==> config.mk <==
export PLATFORM = ihp-sg13g2
export DESIGN_NAME = seq_pattern_detector_flat
export DESIGN_NICKNAME = d
export VERILOG_FILES = /design/src/rtl/seq_pattern_detector_if.sv /design/src/rtl/seq_pattern_detector.sv /design/src/flat_wrapper.sv
export SDC_FILE = /design/constraint.sdc
export NUM_CORES = 1
export LEC_CHECK = 0
export ABC_AREA = 1
export ABC_CLOCK_PERIOD_IN_PS = 1400
export BUFFER_PORTS_ARGS = -buffer_cell sg13g2_buf_4
export CORE_AREA = 20 20 83 86
export CTS_CLUSTER_DIAMETER = 200
export CTS_CLUSTER_SIZE = 6
export DETAILED_ROUTE_END_ITERATION = 12
export DIE_AREA = 0 0 103 106
export GPL_TIMING_DRIVEN = 0
export PLACE_DENSITY_LB_ADDON = 0.25
export SETUP_SLACK_MARGIN = 0.4
export SYNTH_ARGS = -nofsm -noshare
export SYNTH_HDL_FRONTEND = slang
export SYNTH_SLANG_ARGS = --single-unit
==> constraint.sdc <==
create_clock -name clk100mhz -period 1.4 [get_ports clk100mhz]
set_input_delay 0.21 -clock clk100mhz [delete_from_list [all_inputs] [get_ports clk100mhz]]
set_output_delay 0.21 -clock clk100mhz [all_outputs]
set_load 0.01 [all_outputs]
==> src/rtl/seq_pattern_detector_if.sv <==
// Serial pattern detector bus: step/data/mode inputs and detect/progress/count
// outputs. Optional macro SEQ_DET_STICKY_EN adds clr_sticky and sticky.
interface seq_pattern_detector_if #(
    parameter int CNT_W = 8
);
    logic             step;
    logic             X;
    logic             M;
    logic             Z;
    logic [3:0]       Q;
    logic [CNT_W-1:0] match_count;
`ifdef SEQ_DET_STICKY_EN
    logic             clr_sticky;
    logic             sticky;

    modport master (
        output step, X, M, clr_sticky,
        input  Z, Q, match_count, sticky
    );

    modport slave (
        input  step, X, M, clr_sticky,
        output Z, Q, match_count, sticky
    );
`else
    modport master (
        output step, X, M,
        input  Z, Q, match_count
    );

    modport slave (
        input  step, X, M,
        output Z, Q, match_count
    );
`endif
endinterface

==> src/rtl/seq_pattern_detector.sv <==
// Parametrised serial pattern detector with run-time Moore/Mealy output,
// build-time overlap selection, match progress and a saturating match counter.
// Optional macro SEQ_DET_STICKY_EN adds a sticky hit flag with explicit clear.
module seq_pattern_detector #(
    parameter int                 PAT_LEN = 4,
    parameter logic [PAT_LEN-1:0] PATTERN = 4'b1011,
    parameter bit                 OVERLAP = 1'b1,
    parameter int                 CNT_W   = 8
) (
    input logic                     clk100mhz,
    input logic                     reset,
    seq_pattern_detector_if.slave   bus
);

    localparam int             FW       = $clog2(PAT_LEN + 1);
    localparam logic [FW-1:0]  FILL_THR = FW'(PAT_LEN - 1);
    localparam logic [FW-1:0]  FILL_MAX = FW'(PAT_LEN);

    // The oldest history bit falls out of every window the moment it is
    // shifted in, so only PAT_LEN-1 bits of history are ever stored.
    logic [PAT_LEN-2:0] r_hist;
    logic [FW-1:0]      r_fill;
    logic               r_zMoore;
    logic [CNT_W-1:0]   r_count;

    logic [PAT_LEN-2:0] w_histNext;
    logic [FW-1:0]      w_fillNext;
    logic               w_zNext;
    logic [CNT_W-1:0]   w_countNext;

    logic [PAT_LEN-1:0] w_window;
    logic               w_hit;
    logic [PAT_LEN-1:1] w_sufMatch;
    logic [3:0]         w_q;

    assign w_window = {r_hist, bus.X};
    assign w_hit    = (r_fill >= FILL_THR) && (w_window == PATTERN);

    // Suffix k of the history matches the first k pattern bits and is valid.
    for (genvar k = 1; k < PAT_LEN; k++) begin : g_suf
        assign w_sufMatch[k] = (r_fill >= FW'(k)) &&
                               (r_hist[k-1:0] == PATTERN[PAT_LEN-1 -: k]);
    end

    // Next-state: shift in X and update fill/count only on step cycles.
    always_comb begin
        w_histNext  = r_hist;
        w_fillNext  = r_fill;
        w_zNext     = r_zMoore;
        w_countNext = r_count;
        if (bus.step) begin
            w_histNext = w_window[PAT_LEN-2:0];
            w_zNext    = w_hit;
            if (w_hit && !OVERLAP) begin
                w_fillNext = '0;
            end else if (r_fill != FILL_MAX) begin
                w_fillNext = r_fill + 1'b1;
            end
            if (w_hit && !(&r_count)) begin
                w_countNext = r_count + 1'b1;
            end
        end
    end

    // State register with asynchronous active-low clear.
    always_ff @(posedge clk100mhz or negedge reset) begin
        if (!reset) begin
            r_hist   <= '0;
            r_fill   <= '0;
            r_zMoore <= 1'b0;
            r_count  <= '0;
        end else begin
            r_hist   <= w_histNext;
            r_fill   <= w_fillNext;
            r_zMoore <= w_zNext;
            r_count  <= w_countNext;
        end
    end

    // Progress is the longest valid history suffix that is a pattern prefix.
    always_comb begin
        w_q = '0;
        for (int k = 1; k < PAT_LEN; k++) begin
            if (w_sufMatch[k]) begin
                w_q = 4'(k);
            end
        end
    end

    // Outputs: M selects the live (Mealy) or registered (Moore) detect.
    always_comb begin
        bus.Z           = bus.M ? w_hit : r_zMoore;
        bus.Q           = w_q;
        bus.match_count = r_count;
    end

`ifdef SEQ_DET_STICKY_EN
    logic r_sticky;

    // Sticky flag: a hit sets it and takes priority over a coincident clear.
    always_ff @(posedge clk100mhz or negedge reset) begin
        if (!reset) begin
            r_sticky <= 1'b0;
        end else if (bus.step && w_hit) begin
            r_sticky <= 1'b1;
        end else if (bus.clr_sticky) begin
            r_sticky <= 1'b0;
        end
    end

    assign bus.sticky = r_sticky;
`endif

endmodule

==> src/flat_wrapper.sv <==
// flat-port wrapper written by rule: the top's interface ports become plain ports
module seq_pattern_detector_flat 
#(
    parameter int                 PAT_LEN = 4,
    parameter logic [PAT_LEN-1:0] PATTERN = 4'b1011,
    parameter bit                 OVERLAP = 1'b1,
    parameter int                 CNT_W   = 8
)
  (clk100mhz, reset, bus_step, bus_X, bus_M, bus_Z, bus_Q, bus_match_count);
  seq_pattern_detector_if #(.CNT_W(CNT_W)) bus_i ();
  input logic clk100mhz;
  input logic reset;
  input wire logic [$bits(bus_i.step)-1:0] bus_step;
  input wire logic [$bits(bus_i.X)-1:0] bus_X;
  input wire logic [$bits(bus_i.M)-1:0] bus_M;
  output wire logic [$bits(bus_i.Z)-1:0] bus_Z;
  output wire logic [$bits(bus_i.Q)-1:0] bus_Q;
  output wire logic [$bits(bus_i.match_count)-1:0] bus_match_count;
  assign bus_i.step = bus_step;
  assign bus_i.X = bus_X;
  assign bus_i.M = bus_M;
  assign bus_Z = bus_i.Z;
  assign bus_Q = bus_i.Q;
  assign bus_match_count = bus_i.match_count;
  seq_pattern_detector #(.PAT_LEN(PAT_LEN), .PATTERN(PATTERN), .OVERLAP(OVERLAP), .CNT_W(CNT_W)) u_core (.clk100mhz(clk100mhz), .reset(reset), .bus(bus_i));
endmodule
==> ihp-sg13g2_excerpts/config.mk <==
# From ihp-sg13g2/config.mk (excerpt)
# A value set with ?= is a default, which the design's own settings replace.
export DONT_USE_CELLS += \
sg13g2_lgcp_1 \
sg13g2_sighold \
sg13g2_slgcp_1 \
sg13g2_dfrbp_2
export IO_PLACER_V ?= Metal2
export IO_PLACER_H ?= Metal3
export CORE_MARGIN ?= 17.5
export PLACE_DENSITY ?= 0.65
export MIN_ROUTING_LAYER    ?= Metal2
export MAX_ROUTING_LAYER    ?= Metal5
==> ihp-sg13g2_excerpts/tech.lef <==
# From ihp-sg13g2/lef/sg13g2_tech.lef (excerpt)
LAYER Metal2
  TYPE ROUTING ;
  DIRECTION VERTICAL ;
  PITCH 0.48 ;
  WIDTH 0.20 ;
END Metal2
LAYER Metal3
  TYPE ROUTING ;
  DIRECTION HORIZONTAL ;
  PITCH 0.42 ;
  WIDTH 0.20 ;
END Metal3
LAYER Metal4
  TYPE ROUTING ;
  DIRECTION VERTICAL ;
  PITCH 0.48 ;
  WIDTH 0.20 ;
END Metal4
LAYER Metal5
  TYPE ROUTING ;
  DIRECTION HORIZONTAL ;
  PITCH 0.42 ;
  WIDTH 0.20 ;
END Metal5
# From ihp-sg13g2/lef/sg13g2_stdcell.lef (excerpt)
SITE CoreSite
  CLASS CORE ;
  SIZE 0.48 BY 3.78 ;
END CoreSite
==> ihp-sg13g2_excerpts/setRC.tcl <==
# From ihp-sg13g2/setRC.tcl (excerpt)
# kohm/um and pF/um, for estimates until the routed wires are extracted.
set_layer_rc -layer Metal2 -resistance 2.53519E-03 -capacitance 1.69121E-04
set_layer_rc -layer Metal3 -resistance 1.54329E-03 -capacitance 1.82832E-04
set_layer_rc -layer Metal4 -resistance 6.31424E-04 -capacitance 1.66454E-04
set_layer_rc -layer Metal5 -resistance 6.84051E-04 -capacitance 8.57431E-05
set_wire_rc -signal -resistance 2.07259E-03 -capacitance 1.73072E-04
set_wire_rc -clock -resistance 2.48603E-03 -capacitance 1.44812E-04
==> ihp-sg13g2_excerpts/cells.lib <==
/* Excerpt of the cell library that the flow read, with its values unchanged. Cells: for some kinds
   of gate, the type with the most total area after synthesis. It also covers part of the worst
   setup path after layout. Some of that path's arcs have their delay table, with only the index
   points near the path's slews and loads. Of an arc's conditions, only those that set its delay on
   the path are kept. Further tables are examples, with their first few index points only.
   Everything else is left out. */
/* ihp-sg13g2/lib/sg13g2_stdcell_typ_1p20V_25C.lib */
library (sg13g2_stdcell_typ_1p20V_25C) {
  delay_model : table_lookup;
  capacitive_load_unit (1,pf);
  leakage_power_unit : "1pW";
  time_unit : "1ns";
  voltage_unit : "1V";
  input_threshold_pct_fall : 50;
  input_threshold_pct_rise : 50;
  nom_temperature : 25;
  nom_voltage : 1.2;
  output_threshold_pct_fall : 50;
  output_threshold_pct_rise : 50;
  slew_lower_threshold_pct_fall : 20;
  slew_lower_threshold_pct_rise : 20;
  slew_upper_threshold_pct_fall : 80;
  slew_upper_threshold_pct_rise : 80;
  operating_conditions (sg13g2_stdcell_typ_1p20V_25C) {
    process : 1;
    temperature : 25;
    voltage : 1.2;
  }
  power_lut_template (POWER_7x7ds1) {
    variable_1 : input_transition_time;
    variable_2 : total_output_net_capacitance;
  }
  lu_table_template (TIMING_DELAY_7x7ds1) {
    variable_1 : input_net_transition;
    variable_2 : total_output_net_capacitance;
  }
  power_lut_template (passive_POWER_7x1ds1) {
    variable_1 : input_transition_time;
  }
  cell (sg13g2_buf_4) {
    area : 14.5152;
    pin (X) {
      direction : "output";
      function : "A";
      timing () {
        related_pin : "A";
        timing_sense : positive_unate;
        timing_type : combinational;
        cell_rise (TIMING_DELAY_7x7ds1) {
          index_1 ("0.0186, 0.0966");
          index_2 ("0.001, 0.0936, 0.156");
          values ( \
            "0.0708627, 0.146472, 0.190494", \
            "0.112562, 0.189354, 0.233147" \
          );
        }
      }
    }
    pin (A) {
      direction : "input";
      capacitance : 0.00370215;
      rise_capacitance : 0.0038592;
      fall_capacitance : 0.00354511;
    }
  }
  cell (sg13g2_dfrbpq_1) {
    area : 48.9888;
    cell_leakage_power : 510.516;
    pin (Q) {
      direction : "output";
      function : "IQ";
    }
    pin (CLK) {
      direction : "input";
      capacitance : 0.00276968;
      rise_capacitance : 0.00296935;
      fall_capacitance : 0.00253673;
      internal_power () {
        rise_power (passive_POWER_7x1ds1) {
          index_1 ("0.0186, 0.0966");
          values ( \
            "0.0110468, 0.0106605" \
          );
        }
      }
    }
    pin (D) {
      direction : "input";
      capacitance : 0.00141962;
      rise_capacitance : 0.00140953;
      fall_capacitance : 0.00142972;
    }
    pin (RESET_B) {
      direction : "input";
      capacitance : 0.00508666;
      rise_capacitance : 0.00509659;
      fall_capacitance : 0.00507838;
    }
    ff (IQ,IQN) {
      clear : "RESET_B'";
      clocked_on : "CLK";
      next_state : "D";
    }
  }
  cell (sg13g2_inv_2) {
    area : 7.2576;
    pin (Y) {
      direction : "output";
      function : "!(A)";
      timing () {
        related_pin : "A";
        timing_sense : negative_unate;
        timing_type : combinational;
        cell_fall (TIMING_DELAY_7x7ds1) {
          index_1 ("0.0186, 0.0966");
          index_2 ("0.001, 0.0468, 0.078");
          values ( \
            "0.0173028, 0.0716669, 0.106156", \
            "0.0342181, 0.117249, 0.15504" \
          );
        }
      }
    }
    pin (A) {
      direction : "input";
      capacitance : 0.00567488;
      rise_capacitance : 0.0057764;
      fall_capacitance : 0.00557335;
    }
  }
  cell (sg13g2_nand2_1) {
    area : 7.2576;
    cell_leakage_power : 81.2456;
    pin (Y) {
      direction : "output";
      function : "!(A*B)";
      internal_power () {
        related_pin : "B";
        rise_power (POWER_7x7ds1) {
          index_1 ("0.0186, 0.0966");
          index_2 ("0.001, 0.0234, 0.039");
          values ( \
            "0.00191815, 0.00206323, 0.00203896", \
            "0.00176814, 0.00192937, 0.00193448" \
          );
        }
      }
    }
    pin (A) {
      direction : "input";
      capacitance : 0.00288593;
      rise_capacitance : 0.00292764;
      fall_capacitance : 0.00284422;
    }
    pin (B) {
      direction : "input";
      capacitance : 0.00297812;
      rise_capacitance : 0.00309603;
      fall_capacitance : 0.0028602;
    }
  }
  cell (sg13g2_nand4_1) {
    area : 10.8864;
    pin (Y) {
      direction : "output";
      function : "!(A*B*C*D)";
      timing () {
        related_pin : "A";
        timing_sense : negative_unate;
        timing_type : combinational;
        cell_fall (TIMING_DELAY_7x7ds1) {
          index_1 ("0.0186, 0.0966");
          index_2 ("0.001, 0.0234, 0.039");
          values ( \
            "0.0571422, 0.23621, 0.358715", \
            "0.0832838, 0.269501, 0.392465" \
          );
        }
      }
    }
    pin (A) {
      direction : "input";
      capacitance : 0.00287103;
      rise_capacitance : 0.00290247;
      fall_capacitance : 0.00283958;
    }
    pin (B) {
      direction : "input";
      capacitance : 0.00301034;
      rise_capacitance : 0.00310698;
      fall_capacitance : 0.00291369;
    }
    pin (C) {
      direction : "input";
      capacitance : 0.00302907;
      rise_capacitance : 0.00313842;
      fall_capacitance : 0.00291972;
    }
    pin (D) {
      direction : "input";
      capacitance : 0.00299934;
      rise_capacitance : 0.00312127;
      fall_capacitance : 0.00287742;
    }
  }
  cell (sg13g2_nor3_2) {
    area : 16.3296;
    pin (Y) {
      direction : "output";
      function : "!(A+B+C)";
      timing () {
        related_pin : "B";
        timing_sense : negative_unate;
        timing_type : combinational;
        cell_rise (TIMING_DELAY_7x7ds1) {
          index_1 ("0.0186, 0.0966, 0.174");
          index_2 ("0.001, 0.0468, 0.078");
          values ( \
            "0.0646975, 0.269395, 0.406645", \
            "0.0892436, 0.298488, 0.43628", \
            "0.103805, 0.324675, 0.46273" \
          );
        }
      }
    }
    pin (A) {
      direction : "input";
      capacitance : 0.00575969;
      rise_capacitance : 0.00569391;
      fall_capacitance : 0.00582547;
    }
    pin (B) {
      direction : "input";
      capacitance : 0.0057518;
      rise_capacitance : 0.00575015;
      fall_capacitance : 0.00575344;
    }
    pin (C) {
      direction : "input";
      capacitance : 0.00557185;
      rise_capacitance : 0.00574315;
      fall_capacitance : 0.00540054;
    }
  }
  cell (sg13g2_o21ai_1) {
    area : 9.072;
    cell_leakage_power : 126.64;
    pin (Y) {
      direction : "output";
      function : "!((A1+A2)*B1)";
      timing () {
        related_pin : "B1";
        timing_sense : negative_unate;
        timing_type : combinational;
        when : "(!A1 * A2)";
        cell_rise (TIMING_DELAY_7x7ds1) {
          index_1 ("0.0186, 0.0966");
          index_2 ("0.001, 0.0234, 0.039");
          values ( \
            "0.0262113, 0.103863, 0.156151", \
            "0.049992, 0.147256, 0.200681" \
          );
        }
      }
    }
    pin (A1) {
      direction : "input";
      capacitance : 0.00337155;
      rise_capacitance : 0.00346418;
      fall_capacitance : 0.00327892;
    }
    pin (A2) {
      direction : "input";
      capacitance : 0.0033406;
      rise_capacitance : 0.00352754;
      fall_capacitance : 0.00315366;
    }
    pin (B1) {
      direction : "input";
      capacitance : 0.00320963;
      rise_capacitance : 0.00329962;
      fall_capacitance : 0.00311964;
    }
  }
}
# Use of the excerpt's cells after synthesis
[synth_cell_usage] lib_cell="dfrbpq_1" n=15 total_area_um2=734.8
[synth_cell_usage] lib_cell="nand2_1" n=25 total_area_um2=181.4
[synth_cell_usage] lib_cell="o21ai_1" n=8 total_area_um2=72.6
[synth_cell_usage] lib_cell="nor3_2" n=2 total_area_um2=32.7
[synth_cell_usage] lib_cell="nand4_1" n=2 total_area_um2=21.8
[synth_cell_usage] lib_cell="buf_4" n=1 total_area_um2=14.5
[synth_cell_usage] lib_cell="inv_2" n=1 total_area_um2=7.3
[synth_cell_usage] lib_cell="types not in the excerpt (12)" n=43 total_area_um2=361.1
[synth_cell_usage] lib_cell="all cells" n=97 total_area_um2=1426.1

# Worst setup path after layout, arc by arc
# Extracted parasitics: loads include the wires, and delays are computed at the effective capacitance, not at the whole load.
[layout_path_start] path_kind="register to output" launch_clk_at_ns=0.1824
[layout_arcs] lib_cell="dfrbpq_1" pins="CLK -> Q" edge_in_out="rise -> rise" input_wire_delay_ns=0.0000 input_slew_ns=0.0494 load_cap_pF=0.0081 cell_delay_ns=0.1918 t_out_ns=0.3742
[layout_arcs] lib_cell="inv_2" pins="A -> Y" edge_in_out="rise -> fall" input_wire_delay_ns=0.0001 input_slew_ns=0.0428 load_cap_pF=0.0092 cell_delay_ns=0.0339 t_out_ns=0.4083
[layout_arcs] lib_cell="nor3_2" pins="B -> Y" edge_in_out="fall -> rise" input_wire_delay_ns=0.0001 input_slew_ns=0.0235 load_cap_pF=0.0079 cell_delay_ns=0.0970 t_out_ns=0.5054
[layout_arcs] lib_cell="nand4_1" pins="A -> Y" edge_in_out="rise -> fall" input_wire_delay_ns=0.0001 input_slew_ns=0.0850 load_cap_pF=0.0037 cell_delay_ns=0.1018 t_out_ns=0.6072
[layout_arcs] lib_cell="o21ai_1" pins="B1 -> Y" edge_in_out="fall -> rise" input_wire_delay_ns=0.0000 input_slew_ns=0.0880 load_cap_pF=0.0052 cell_delay_ns=0.0653 t_out_ns=0.6726
[layout_arcs] lib_cell="buf_4" pins="A -> X" edge_in_out="rise -> rise" input_wire_delay_ns=0.0001 input_slew_ns=0.0866 load_cap_pF=0.0130 cell_delay_ns=0.1172 t_out_ns=0.7898
[layout_path_end] arrival_time_ns=0.7900 required_time_ns=1.1900 setup_slack_ns=0.4000

==> impl_metrics.json <==
{
  "cp_max_fo": 2,
  "fin_setup_tns_ps": 0,
  "total_power_mw": 1.19,
  "io_buffers": 15,
  "rows": 16,
  "drv_fanout": 0,
  "dieArea_um2": 10900,
  "grt_pass1_vias": 727,
  "root_buffer": "buf_2",
  "grt_max_degree": 9,
  "maxSlewHeadroom_pct": 90.1,
  "power.leakage_nw": 126,
  "hold_viol": 0,
  "syn_avg_cell_area_um2": 14.7,
  "cts.reportedPaths.clkPinSlew_ps": 50,
  "final-instance-count-excl-fill": 139,
  "clk_latency_ps": 180,
  "clockBufferDepth": 2,
  "n_antenna_cell": 0,
  "required_ps": 1190,
  "final_area_um2": 1930,
  "track_usage_pct": 3.84,
  "muxShareOfSynthArea_pct": 0,
  "boundaryPins": 18,
  "cp-start-kind": "flip-flop",
  "drtAntennaViolNets": 0,
  "maxCapViolations": 0,
  "synth_comb_area_leader": "simple AND/OR/NAND/NOR gates",
  "synth_compound_area_share_pct": 7.63,
  "drt-total-wl_mm": 2.74,
  "worstPathArrival_ps": 790,
  "synthCells": 97,
  "tightest_slew_ps": 248,
  "cts_tree": "built",
  "synthSimpleGateAreaFrac_pct": 27.2,
  "min-delay-path-class": "in2reg",
  "synth_seq_area_share_pct": 51.5,
  "nets": 145,
  "start_util_pct": 37.8,
  "post-route-drc-count": 0,
  "min_period_ps": 1000,
  "grt_pass1_wl_mm": 4.37,
  "syn_area_um2": 1430,
  "worstSetupPathType": "reg2out",
  "htreeDepth": 2,
  "synthXorXnorAreaFrac_pct": 5.09,
  "die_x_um": 103,
  "worstPathCellList": "inv_2 > nor3_2 > nand4_1 > o21ai_1 > buf_4",
  "grt_remaining_overflow": 0,
  "die_h_um": 106,
  "rsz0062_at_grt": "yes",
  "vias": 726,
  "power_density_nw_per_um2": 619,
  "drive_gt1_share_pct": 36.0,
  "peakVddDrop_mv": 9.26,
  "critical-path-max-stage-delay_ps": 190,
  "ys_types": 19,
  "routedWlPerCell_um": 19.7,
  "routed_via_density": 5.22,
  "critPathSlowestCell": "dfrbpq_1",
  "crit_path_end_kind": "output port",
  "numCtsBuffers": 5,
  "yosysWarnings": 1,
  "n_tap_cell": 0,
  "dp.cells": 116,
  "antenna_found_initial": 0,
  "cts.sinks": 15,
  "fin_crit_sh_pct": 71.4,
  "fmaxAchievable_mhz": 1000,
  "drt-initial-drc-count": 29,
  "skew_ps": 8.30,
  "dp_hpwl_mm": 1.90,
  "status": "finished clean",
  "dpl-instance-area_um2": 1670,
  "routabilityCongestion": 0.538,
  "setup_violations": 0,
  "coreArea_um2": 3770,
  "drt_pass1_iterations": 4,
  "holdBufCountCts": 0,
  "slew_viol_final": 0,
  "syn2layout_area_growth_pct": 35.4,
  "synth-seq-cells": 15
}
-- logic make-up (layout without fill, tap and decap cells) --
| logic type | after synthesis | after routing |
|---|---|---|
| AND/OR/NAND/NOR | 47 | 47 |
| buffers and inverters | 17 | 58 |
| flip-flops | 15 | 15 |
| AO/OA/AOI/OAI | 12 | 12 |
| XOR/XNOR | 5 | 5 |
| other | 1 | 2 |
-- cells in the mapped netlist --
cell | number | share of area (%)
xor2_1 | 2 | 2.0
xnor2_1 | 3 | 3.1
buf_4 | 1 | 1.0
dfrbpq_1 | 15 | 52
nand2_2 | 1 | 0.76
nand3_1 | 8 | 5.1
a21oi_1 | 4 | 2.5
nand4_1 | 2 | 1.5
inv_4 | 1 | 0.76
nand2_1 | 25 | 13
nand2b_1 | 1 | 0.64
buf_1 | 3 | 1.5
nor2_1 | 7 | 3.6
tielo | 1 | 0.51
o21ai_1 | 8 | 5.1
inv_1 | 11 | 4.2
nor2b_1 | 1 | 0.64
nor3_2 | 2 | 2.3
inv_2 | 1 | 0.51
-- report_power, final --
part / internal [mW] / switching, mW
registers: 0.699 / 0.0460
clock network: 0.0726 / 0.0948
logic: 0.146 / 0.137
-- final timing paths --
kind / start / endpoint / slack, ps / cells after the start
max: u_core.r_hist[2] / bus_Z / 400 / 5
min: bus_X / u_core.r_hist[0] / 210 / 3
max reg2reg: u_core.r_hist[2] / u_core.bus.match_count[5] / 420 / 9
min reg2reg: u_core.bus.match_count[3] / u_core.bus.match_count[3] / 310 / 2
max in group asynchronous: reset / u_core.bus.match_count[6] / 640 / 3
min in group asynchronous: reset / u_core.r_fill[1] / 440 / 2
-- what timing repair did --
action | in CTS | in global routing
resized for setup | 11 | 13
pin swaps | 6 | 12
setup endpoints to repair | 9 | 12
setup buffers | 9 | 8
-- layer usage --
layer | wire length (um) | vias up | global-route usage [%] | part of all wire (%)
Metal5 | 0 | - | 0 | 0
Metal3 | 1270 | 10 | 6.58 | 47
Metal2 | 1410 | 314 | 8.97 | 51
Metal4 | 53 | 0 | 0.184 | 1.9
Metal1 | - | 402 | - | -
-- stage by stage --
step	worst slack, ps	util (%)	hold slack [ps]
3_3_place_gp	321	43.8	291
4_1_cts	374	48.6	200
5_1_grt	323	51.2	202
6_report	400	51.2	206
2_1_floorplan	462	-	274
3_5_place_dp	303	44.3	299
-- worst max-delay path, delay by kind of cell (launching register included) --
| family | cells | cell delay [ps] |
|---|---|---|
| flops | 1 | 190 |
| compound gates | 1 | 70 |
| buf+inv | 2 | 150 |
| simple gates | 2 | 200 |
-- area by class of cell --
cell class	count	area (um2)
Buffer	4	36.3
Clock buffer	5	45.4
Clock inverter	1	5.44
Multi-Input combinational cell	64	602
Tie cell	2	14.5
Inverter	13	79.8
Sequential cell	15	749
Timing Repair Buffer	35	397
Fill cell	225	1840
-- sequential cells by signal (all words and copies together) (netlist names) --
signal / flops
u_core.r_zMoore: 1
u_core.r_hist: 3
u_core.r_fill: 3
u_core.bus.match_count: 8
-- placed cells by master, fill, tap and decap left out --
cell,count
dfrbpq_2,8
xnor2_1,3
nand2_2,8
xor2_1,2
buf_4,15
nand3_1,8
o21ai_1,8
dfrbpq_1,7
buf_2,10
buf_8,2
tielo,2
nand4_1,2
nor2_1,5
nand2_1,18
nand2b_1,1
inv_4,1
buf_1,17
nor2_2,2
a21oi_1,4
nor2b_1,1
inv_1,11
inv_2,2
nor3_2,2
No activity file was read; power rests on OpenSTA's default activity.
